### src/rtl/ppl_fetch_pkg.sv
// ----------------------------------------------------------------------------
// ppl_fetch_pkg
// Shared definitions for the instruction-fetch stage of the 5-stage MIPS
// pipeline:
//   - next-PC select encodings driven by decode on pcSrc
//   - fetch FSM state encoding (SEQ = normal, PEND = redirect held across a
//     memory wait)
//   - default bubble instruction word (sll $0,$0,0)
// ----------------------------------------------------------------------------
package ppl_fetch_pkg;

    localparam logic [1:0] PCSRC_SEQ = 2'b00;
    localparam logic [1:0] PCSRC_BR  = 2'b01;
    localparam logic [1:0] PCSRC_JR  = 2'b10;
    localparam logic [1:0] PCSRC_J   = 2'b11;

    typedef enum logic {
        ST_SEQ  = 1'b0,
        ST_PEND = 1'b1
    } fetch_state_e;

    localparam logic [31:0] NOP_INST_DEFAULT = 32'h0000_0000;

endpackage : ppl_fetch_pkg

### src/rtl/ppl_fetch_mux4x32.sv
// ----------------------------------------------------------------------------
// mux4x32
// Plain 4:1 multiplexer on 32-bit words, used for next-PC selection.
// Ports:
//   in0_i..in3_i  input  32  data inputs, selected by sel_i = 0..3
//   sel_i         input  2   select
//   y_o           output 32  selected word
// ----------------------------------------------------------------------------
module mux4x32 (
    input  logic [31:0] in0_i,
    input  logic [31:0] in1_i,
    input  logic [31:0] in2_i,
    input  logic [31:0] in3_i,
    input  logic [1:0]  sel_i,
    output logic [31:0] y_o
);

    always_comb begin
        y_o = in0_i;
        unique case (sel_i)
            2'd0:    y_o = in0_i;
            2'd1:    y_o = in1_i;
            2'd2:    y_o = in2_i;
            default: y_o = in3_i;
        endcase
    end

endmodule : mux4x32

### src/rtl/ppl_fetch.sv
// ----------------------------------------------------------------------------
// ppl_fetch
// Instruction-fetch stage: holds the PC, issues instruction-memory requests
// and owns the IF/ID register (dpc4, dinst). Redirects from decode (branch,
// jr, j/jal) take effect after the architectural delay slot. A wait-stated
// memory produces NOP bubbles; a redirect seen during a wait is parked in
// pend_addr (state PEND) and applied once the delay slot has been fetched.
//
// Ports:
//   clk         input   1   clock, rising edge
//   reset       input   1   synchronous active-high reset
//   branchAddr  input  32   branch target
//   jrAddr      input  32   register-jump target
//   jalAddr     input  32   j/jal target
//   pcSrc       input   2   next-PC select (00 seq, 01 br, 10 jr, 11 j)
//   pcContinue  input   1   0 = decode stall, hold PC and IF/ID
//   imem_req    output  1   fetch request (registered)
//   imem_addr   output 32   fetch address (= PC register)
//   imem_rdata  input  32   instruction word, valid with imem_ready
//   imem_ready  input   1   same-cycle data valid
//   dpc4        output 32   IF/ID pc+4
//   dinst       output 32   IF/ID instruction
//
// Optional build macro FETCH_PERF_CNT_EN adds:
//   cnt_clr     input   1   clear bubble counter (wins over increment)
//   bubble_cnt  output 32   saturating count of NOP bubbles inserted
// ----------------------------------------------------------------------------
module ppl_fetch
    import ppl_fetch_pkg::*;
#(
    parameter logic [31:0] RESET_PC = 32'h0000_0000,
    parameter logic [31:0] NOP_INST = NOP_INST_DEFAULT
) (
    input  logic        clk,
    input  logic        reset,
    input  logic [31:0] branchAddr,
    input  logic [31:0] jrAddr,
    input  logic [31:0] jalAddr,
    input  logic [1:0]  pcSrc,
    input  logic        pcContinue,
    output logic        imem_req,
    output logic [31:0] imem_addr,
    input  logic [31:0] imem_rdata,
    input  logic        imem_ready,
`ifdef FETCH_PERF_CNT_EN
    input  logic        cnt_clr,
    output logic [31:0] bubble_cnt,
`endif
    output logic [31:0] dpc4,
    output logic [31:0] dinst
);

    logic [31:0]  pc_q;
    logic [31:0]  pend_addr_q;
    logic [31:0]  dpc4_q;
    logic [31:0]  dinst_q;
    logic         imem_req_q;
    fetch_state_e state_q;

    logic [31:0]  pc4;
    logic [31:0]  next_pc;
    logic         fire;
    logic         bubble;

    assign pc4    = pc_q + 32'd4;   // wraps modulo 2^32
    assign fire   = imem_req_q & imem_ready;
    assign bubble = pcContinue & ~fire;

    mux4x32 u_next_pc_mux (
        .in0_i (pc4),
        .in1_i (branchAddr),
        .in2_i (jrAddr),
        .in3_i (jalAddr),
        .sel_i (pcSrc),
        .y_o   (next_pc)
    );

    // Stall (pcContinue=0) outranks everything: nothing in this block moves.
    always_ff @(posedge clk) begin
        if (reset) begin
            pc_q        <= RESET_PC;
            pend_addr_q <= 32'h0000_0000;
            dpc4_q      <= RESET_PC + 32'd4;
            dinst_q     <= NOP_INST;
            imem_req_q  <= 1'b0;
            state_q     <= ST_SEQ;
        end else begin
            imem_req_q <= 1'b1;
            if (pcContinue) begin
                dpc4_q <= pc4;
                if (fire) begin
                    // Fetched word is the delay slot when a redirect is taken.
                    dinst_q <= imem_rdata;
                    if (state_q == ST_PEND) begin
                        pc_q    <= pend_addr_q;
                        state_q <= ST_SEQ;
                    end else begin
                        pc_q <= next_pc;
                    end
                end else begin
                    // PC holds so the delay slot is retried; park the redirect.
                    dinst_q <= NOP_INST;
                    if (state_q == ST_SEQ && pcSrc != PCSRC_SEQ) begin
                        pend_addr_q <= next_pc;
                        state_q     <= ST_PEND;
                    end
                end
            end
        end
    end

`ifdef FETCH_PERF_CNT_EN
    logic [31:0] bubble_cnt_q;

    always_ff @(posedge clk) begin
        if (reset || cnt_clr) begin
            bubble_cnt_q <= 32'h0000_0000;
        end else if (bubble && bubble_cnt_q != 32'hFFFF_FFFF) begin
            bubble_cnt_q <= bubble_cnt_q + 32'd1;
        end
    end

    assign bubble_cnt = bubble_cnt_q;
`else
    logic unused_bubble;
    assign unused_bubble = bubble;
`endif

`ifndef SYNTHESIS
    // While a redirect is parked, ID holds a bubble and must not redirect.
    always_ff @(posedge clk) begin
        if (!reset && state_q == ST_PEND) begin
            assert (pcSrc == PCSRC_SEQ)
                else $error("ppl_fetch: redirect received while a redirect is pending");
        end
    end
`endif

    assign imem_req  = imem_req_q;
    assign imem_addr = pc_q;
    assign dpc4      = dpc4_q;
    assign dinst     = dinst_q;

endmodule : ppl_fetch

### config.mk
export PLATFORM = ihp-sg13g2
export DESIGN_NAME = ppl_fetch
export DESIGN_NICKNAME = d
export VERILOG_FILES = /design/src/rtl/ppl_fetch_pkg.sv /design/src/rtl/ppl_fetch_mux4x32.sv /design/src/rtl/ppl_fetch.sv
export SDC_FILE = /design/constraint.sdc
export NUM_CORES = 1
export LEC_CHECK = 0
export BUFFER_PORTS_ARGS = -buffer_cell sg13g2_buf_4
export CORE_MARGIN = 18
export CORE_UTILIZATION = 45
export DETAILED_ROUTE_END_ITERATION = 10
export GPL_TIMING_DRIVEN = 0
export PLACE_DENSITY = 0.73
export SYNTH_ARGS = -nofsm -noshare
export SYNTH_HDL_FRONTEND = slang
export SYNTH_HIERARCHICAL = 1
export SYNTH_SLANG_ARGS = --single-unit
### constraint.sdc
create_clock -name clk -period 1.55 [get_ports clk]
set_clock_uncertainty 0.05 [all_clocks]
set_input_delay 0.0775 -clock clk [delete_from_list [all_inputs] [get_ports clk]]
set_output_delay 0.0775 -clock clk [all_outputs]
set_load 0.005 [all_outputs]
After elaboration in Yosys (flattened, before gate mapping):

Index checks and enable logic that the tools add are counted.

* add/sub/neg operators: 1
* equality and inequality tests: 2
* mux-type cells: 6
* bitwise gates (word level): 3
* reductions and logical operators: 7

Operators by type and width (count)
* $pmux 32 s3: 1
* $mux 32: 2
* $add 32x3->32 const B: 1
* $reduce_and 2->1: 2
* $reduce_bool 2->1: 2
* $mux 1: 3
* $reduce_and 3->1: 1
* $eq 2x1->1 const B: 1
* $eq 2x2->1 const B: 1
* $logic_not 2->1: 1
* $not 1->1: 2
* $and 1x1->1: 1
* $logic_and 1x1->1: 1

* register bits after elaboration: 130
* input bits: 134
* output and inout bits: 97
* word-level logic and storage cells: 25

Longest topological paths before layout:

Gate-level depths: netlist (run 1).

* word-level depth: 4
* mapped depth: 12
* mapped depth without buffers: 8

Modules after synthesis:

The synthesis (run 1) kept the hierarchy.

Modules (own cells, without submodules)
* ppl_fetch: instances 1, cells each 721, area each 12135.3 µm², seq. area each 6368.5 µm²
* mux4x32: instances 1, cells each 40, area each 1453.3 µm², seq. area each 0.0 µm²

Worst setup path after synthesis (run 1):

Ideal clock, no wire load.

* path kind: register to register
* start point: register pc_q[3], in the netlist imem_addr[3]
* end point: register pc_q[30], in the netlist imem_addr[30]
* library setup time: 0.126 ns
* data arrival time: 1.382 ns
* data required time: 1.374 ns
* setup slack: -0.008 ns
* stages on the path, launching flop included: 13
* buffers on the path: 4
* clock period less this slack: 1.558 ns
* path through: dfrbpq_1 buf_8 nand4_1 buf_4 nor4_2 buf_8 buf_8 nand2_1 xnor2_1 mux4_1 mux2_1 nor2_1 nor3_1

* longest elaborated chain between the ends: 3

RTL lines
* from (decl): line ppl_fetch.sv:53 `logic [31:0] pc_q;`
* from (signal assigned): line ppl_fetch.sv:95 `pc_q <= pend_addr_q;`
* from (signal assigned): line ppl_fetch.sv:98 `pc_q <= next_pc;`
* $add 32x3->32: line ppl_fetch.sv:65 `assign pc4 = pc_q + 32'd4;`
* net pc4[30]: line ppl_fetch.sv:60 `logic [31:0] pc4;`
* $pmux 32 s3: line ppl_fetch_mux4x32.sv:20 `unique case (sel_i)`
* net next_pc[30]: line ppl_fetch.sv:61 `logic [31:0] next_pc;`
* $mux 32: line ppl_fetch.sv:94 `if (state_q == ST_PEND) begin`

The timed path passes the listed nets, and every way through them passes these cells.
A chain may end at the register's enable or synchronous reset.

Worst setup path after layout (run 1):

* start point: register pc_q[6], in the netlist imem_addr[6]
* end point: register pc_q[31], in the netlist imem_addr[31]

Same word-level chain as after synthesis.

==> impl_metrics.yaml, run 1 <==
finish:
  n_antenna_cell: 0
  fillers: 1263
  final_nets: 1458
  syn_to_final_growth_pct: 57.7
  multi_input_area_um2: 6530
  drive_gt1_share_pct: 32.0
  seq_area_um2: 6390
setup_path:
  crit_path_end_kind: "flop"
  worstPathCellList: "buf_8, nand4_1, buf_2, nor4_2, buf_8, buf_16, buf_16, nand2_2, xnor2_1, mux4_1, mux2_1, nor2_2, nor3_2"
  path_max_fanout: 8
  crit_arrival_ns: 2.02
  critical_path.max_stage_delay_ns: 0.25
  cp_data_required_time_ns: 1.74
  slowest_stage: "mux4_1"
  crit_type: "reg -> reg"
  r2r_cells: 13
  crit_buf_inv: 5
  startpoint_type: "flop"
  worst-path-stages: 13
  cp_top_family: "buffers and inverters"
power:
  power_density_nw_per_um2: 481
  power_switching_mw: 1.84
  pwr-share-comb_pct: 11.6
  clkPwrFrac_pct: 41.8
  internal_power_mw: 8.48
  switching_share_pct: 17.8
  ir_drop_v: 0.0156
  p_leak_nw: 708
  seqPwrFrac_pct: 46.6
floorplanning:
  die_height_um: 210
  rows: 45
  core_area_um2: 29500
  die_w_um: 210
  die_area_um2: 44000
  start_util_pct: 46.1
  pin_count: 231
  tap_cells: 0
clock_network:
  cts_buffers: 49
  tritoncts: "built"
  htree_levels: 5
  cts-root-buf: "buf_8"
  path_clk_slew_ns: 0.02
  insertion_delay_ns: 0.37
  clock_tree.buffer_depth: 3
  cts.sinks: 130
placement:
  portBuffers: 228
  place_hpwl_mm: 29.8
  place.gp.congestion: 0.605
sta:
  finalSetupTns_ns: -5.56
  period_share_pct: 118
  drv_slew: 0
  worst_slew_pin_slew_ns: 0.458
  layout_setup_ws_ns: -0.277
  fanout_violations: 1
  fmax_ghz: 0.547
  rsz0062_at_grt: "true"
  slew_headroom_pct: 81.7
  hold_violations: 0
  holdWs_ns: 0.0289
  setup_viol: 38
  period_needed_ns: 1.83
synthesis:
  yosys_warnings: 4
  syn-instance-count: 761
  synth_top_area_share_pct: 46.9
  ys_ff_latch: 130
  syn_avg_cell_area_um2: 17.9
  synth_top_area_cell: "dfrbpq_1"
  syn_area_um2: 13600
  ys_top_cells_by_area: "dfrbpq_1, mux4_1, nor2_1"
  synth-seq-area-share_pct: 46.9
  ys_types: 30
global_route:
  antenna_found_initial: 0
  gr-usage-all-layers_pct: 11.6
  grt_max_degree: 17
  grt_overflow: 0
  grt_pass1_wl_mm: 57.7
  grt_pass1_vias: 7571
hold_path:
  min_path_type: "in -> reg"
  hold_depth: 3
run:
  maxCapViolCount: 0
routing:
  firstDrtPassIters: 5
  viasPerCell: 5.64
  drt-wirelength-per-cell_um: 29.7
  drc: 0
  vias: 7471
  ant_nets: 0
  routed_wl_mm: 39.4
  drt_iter0_drc: 504
outcome:
  failed_checks: "max-fanout violations, negative setup slack"
  status: "finished with violations"
-- placed cells by master (no fill, tap or decap) --
cell,n
nor3_2,22
nand4_1,7
and4_1,15
nor4_2,8
or2_1,2
nor2_2,14
nand2b_1,44
dfrbpq_1,117
and2_1,3
a21oi_2,13
nor2_1,95
buf_2,27
nor4_1,1
buf_4,236
buf_16,26
xnor2_1,23
o21ai_1,23
and3_1,3
buf_8,42
inv_2,1
inv_1,17
a21o_1,1
tiehi,130
dfrbpq_2,13
xor2_1,4
mux4_1,32
mux2_1,32
buf_1,150
nor3_1,40
dlygate4sd3_1,33
and4_2,1
nand2_2,21
a22oi_1,32
nand2_1,38
nand3_1,13
a21oi_1,46
-- worst reg2reg max path, delay by kind of cell (launching register included) --
kind	cells	stage delay (ns)
xor+xnor	1	0.12
flops	1	0.19
buf+inv	5	0.47
mux	2	0.41
simple gates	5	0.47
-- path summary, 6_finish.rpt --
kind	from	endpoint	slack (ns)
max reg2reg	imem_addr[6]	imem_addr[31]	-0.28
min	reset	pend_addr_q[24]	0.03
max	imem_addr[6]	imem_addr[31]	-0.28
min reg2reg	pend_addr_q[18]	pend_addr_q[18]	0.25
-- power by group through the flow --
stage / logic, mW / registers [mW] / clock network, mW
global route: 1.29 / 4.82 / 4.53
CTS: 1.13 / 4.81 / 4.34
global placement: 0.995 / 4.83 / 0
floorplan: 0.554 / 4.82 / 0
detailed placement: 1.04 / 4.84 / 0
finish: 1.20 / 4.81 / 4.31
-- kinds of logic (layout without fill, tap and decap cells) --
kind of cell    after synthesis  after routing  synth area share, %
xor+xnor                     27             27                 2.88
buf+inv                      97            532                 7.72
other cells                   1            130               0.0534
compound gates              115            115                 8.12
flops                       130            130                 46.9
mux                          64             64                 13.2
simple gates                327            327                 21.1
-- layout make-up --
class,count,share of cell area (%)
Sequential cell,130,29.8
Tie cell,130,4.40
Clock buffer,50,7.05
Inverter,16,0.415
Buffer,77,4.36
Multi-Input combinational cell,533,30.5
Timing Repair Buffer,387,23.4
Clock inverter,2,0.0508
-- metrics by stage --
| stage | utilization (%) | area (um2) | power (mW) | instances | worst slack, ns |
|---|---|---|---|---|---|
| after detailed placement | 61.8 | 18200 | 5.88 | 1172 | -0.567 |
| final | 72.7 | 21400 | 10.3 | 1325 | -0.277 |
| after global routing | 72.7 | 21400 | 10.6 | 1325 | -0.354 |
| after CTS | 70.6 | 20800 | 10.3 | 1283 | -0.277 |
| after floorplan | - | 14500 | 5.37 | 890 | 0.0102 |
| after global placement | 60.5 | 17800 | 5.83 | 1118 | -0.375 |
-- flip-flops by register name, indices dropped and copies added (netlist names) --
signal / cells
dpc4: 32
dinst: 32
imem_addr: 32
imem_req: 1
pend_addr_q: 32
state_q: 1
-- layer usage --
layer	global-route usage [%]	vias to the layer above	wire length, um
Metal5	0	-	5
Metal2	29.0	3435	20400
Metal4	0.0901	2	1470
Metal3	18.6	228	17500
Metal1	-	3806	-
-- timing repair --
action | 4_1_cts | 5_1_grt
endpoints found under the setup margin | 54 | 68
endpoints found under the hold margin | 33 | 0
hold buffers | 33 | 0
setup buffers | 27 | 49
gates resized for setup | 49 | 83
pin swaps | 8 | 24
-- synth_stat cells --
library cell,n
a21oi_1,59
tiehi,1
nor3_2,8
inv_1,15
nor4_1,7
or2_1,2
and3_1,3
and2_1,3
and4_1,16
xor2_1,4
xnor2_1,23
nor2_1,109
buf_2,13
nand2_1,59
o21ai_1,23
nor3_1,54
buf_8,7
a21o_1,1
dfrbpq_1,130
nand2b_1,44
inv_2,1
nand3_1,13
buf_16,5
buf_1,50
nor4_2,2
mux4_1,32
buf_4,6
mux2_1,32
nand4_1,7
a22oi_1,32
Note: power is estimated with default switching activity, not from simulation.
==> run 2, diff against run 1 <==
CORE_UTILIZATION = 49   (was 45)
PLACE_DENSITY = 0.79   (was 0.73)
==> run 2 against run 1 <==
  * The run still ends with max-fanout violations, negative setup slack unresolved
  * Global-route usage rose by 1.3 points
  * Sequential share of layout area about the same
  * Largest cell class unchanged
  * Clock power is 1% higher
  * Highest routed layer unchanged
  * Count of clock-buffer cells in the layout is the same
  * Die area fell by 6.8%
  * Worst setup slack improved by 0.041 ns
  * Non-clock buffer count increased by 11
  * Critical path depth shrank 1
==> impl_metrics.yaml, run 2 (same netlist as run 1, synthesis figures left out) <==
sta:
  drv_slew: 0
  period_needed_ns: 1.79
  setup_viol: 35
  worst_slew_pin_slew_ns: 0.439
  slew_headroom_pct: 82.5
  fanout_violations: 1
  fmax_ghz: 0.560
  hold_violations: 0
  layout_setup_ws_ns: -0.235
  rsz0062_at_grt: "true"
  period_share_pct: 115
placement:
  place.gp.congestion: 0.592
  dp_cells: 1172
  place_hpwl_mm: 29.7
  portBuffers: 228
hold_path:
  min_path_type: "in -> reg"
global_route:
  metal2_usage_pct: 33.3
  antenna_found_initial: 0
  grt_pass1_vias: 7743
  use_metal3_pct: 19.6
  grt_pass1_wl_mm: 59.7
  gr-usage-all-layers_pct: 13.0
  grt_max_degree: 17
  grt_use_metal4_pct: 0.583
  busiest_layer: "Metal2"
  grt_overflow: 0
routing:
  drt_iter0_drc: 635
  routed_wl_mm: 41.4
  viasPerCell: 5.88
  vias: 7858
  wl_metal3_mm: 17.5
  drt-wirelength-per-cell_um: 31.0
  wl_metal2_mm: 21.4
  wl_metal4_mm: 2.53
  drc: 0
  ant_nets: 0
  firstDrtPassIters: 4
power:
  p_leak_nw: 560
  power_density_nw_per_um2: 484
  p_total_mw: 10.4
  ir_drop_v: 0.00895
outcome:
  status: "finished with violations"
  failed_checks: "max-fanout violations, negative setup slack"
setup_path:
  slowest_stage: "nor4_2"
  critical_path.max_stage_delay_ns: 0.23
  crit_arrival_ns: 1.99
  crit_type: "reg -> reg"
  worstPathCellList: "buf_8, nand4_1, nor4_2, buf_8, buf_2, buf_16, nand2_2, xnor2_1, mux4_1, mux2_1, nor2_2, nor3_2"
  crit_path_end_kind: "flop"
  cp_data_required_time_ns: 1.75
  startpoint_type: "flop"
  crit_top_cell: "buf_8"
  path_max_fanout: 5
finish:
  fillers: 996
  layout_common_cells: "buf_4, buf_1, tiehi"
  final_nets: 1469
  utilization_pct: 79.6
  multi_input_area_um2: 6580
  seq_area_um2: 6400
  layout.cells.non_filler: 1336
  syn_to_final_growth_pct: 58.1
  n_antenna_cell: 0
  layout_commonest_cell: "buf_4"
  drive_gt1_share_pct: 32.9
floorplanning:
  pin_count: 231
  die_area_um2: 41000
  die_w_um: 203
  start_util_pct: 50.3
  rows: 43
  die_height_um: 203
  core_area_um2: 27000
  tap_cells: 0
clock_network:
  path_clk_slew_ns: 0.03
  insertion_delay_ns: 0.37
  cts-root-buf: "buf_8"
  tritoncts: "built"
  cts_buffers: 49
  clock_tree.buffer_depth: 3
  cts.sinks: 130
  htree_levels: 5
run:
  maxCapViolCount: 0
## run 2: changes by cell type in the layout (fill, tap and decap cells not counted), moves of 6 or more
cell     delta
buf_2       +8
buf_1       +7
nand2_1     -6
nand2_2     +6
## run 2: metrics by stage
stage	worst slack, ns	setup TNS (ns)	hold WS, ns	cell area, um2
after floorplan	0.0102	0	0.151	14500
final	-0.235	-4.51	0.0285	21500
after global routing	-0.329	-8.63	0.0232	21500
after global placement	-0.317	-5.95	0.217	17800
after CTS	-0.253	-6.76	0.0123	20900
after detailed placement	-0.513	-10.40	0.218	18200
## run 2: repair_timing
action / 4_1_cts / 5_1_grt
setup buffers: 39 / 47
pin swaps: 14 / 31
endpoints found under the hold margin: 35 / 0
hold buffers: 34 / 0
resized for setup: 60 / 86
endpoints found under the setup margin: 48 / 91
## run 2: worst paths after layout
path / start / endpoint / slack [ns] / cells after the start
max reg2reg: imem_addr[11] / imem_addr[30] / -0.24 / 12
max: imem_addr[11] / imem_addr[30] / -0.24 / 12
min: jrAddr[0] / pend_addr_q[0] / 0.03 / 4
min reg2reg: pend_addr_q[31] / pend_addr_q[31] / 0.25 / 2
## run 2: report_power, final
part / total [mW] / switching [mW] / internal [mW]
clock: 4.37 / 1.30 / 3.07
combinational: 1.21 / 0.534 / 0.678
sequential: 4.81 / 0.0737 / 4.74
## run 2: area by class of cell
| cell class | count | area share, % |
|---|---|---|
| clock inverter | 2 | 0.0507 |
| multi-input combinational | 533 | 30.7 |
| buffer | 76 | 4.24 |
| timing repair buffer | 399 | 23.4 |
| tie | 130 | 4.39 |
| clock buffer | 50 | 7.04 |
| sequential | 130 | 29.8 |
| inverter | 16 | 0.414 |
## run 2: critical path: cells and delay by family (launching register included)
kind	cells	cell delay [ns]
buffers and inverters	4	0.39
multiplexers	2	0.38
AND/OR/NAND/NOR	5	0.54
XOR/XNOR	1	0.12
flip-flops	1	0.19
## run 2: metal layers
layer,vias to the layer above,part of all wire [%]
Metal3,396,42
Metal4,2,6.1
Metal1,3820,-
Metal2,3640,52
Metal5,-,0.019
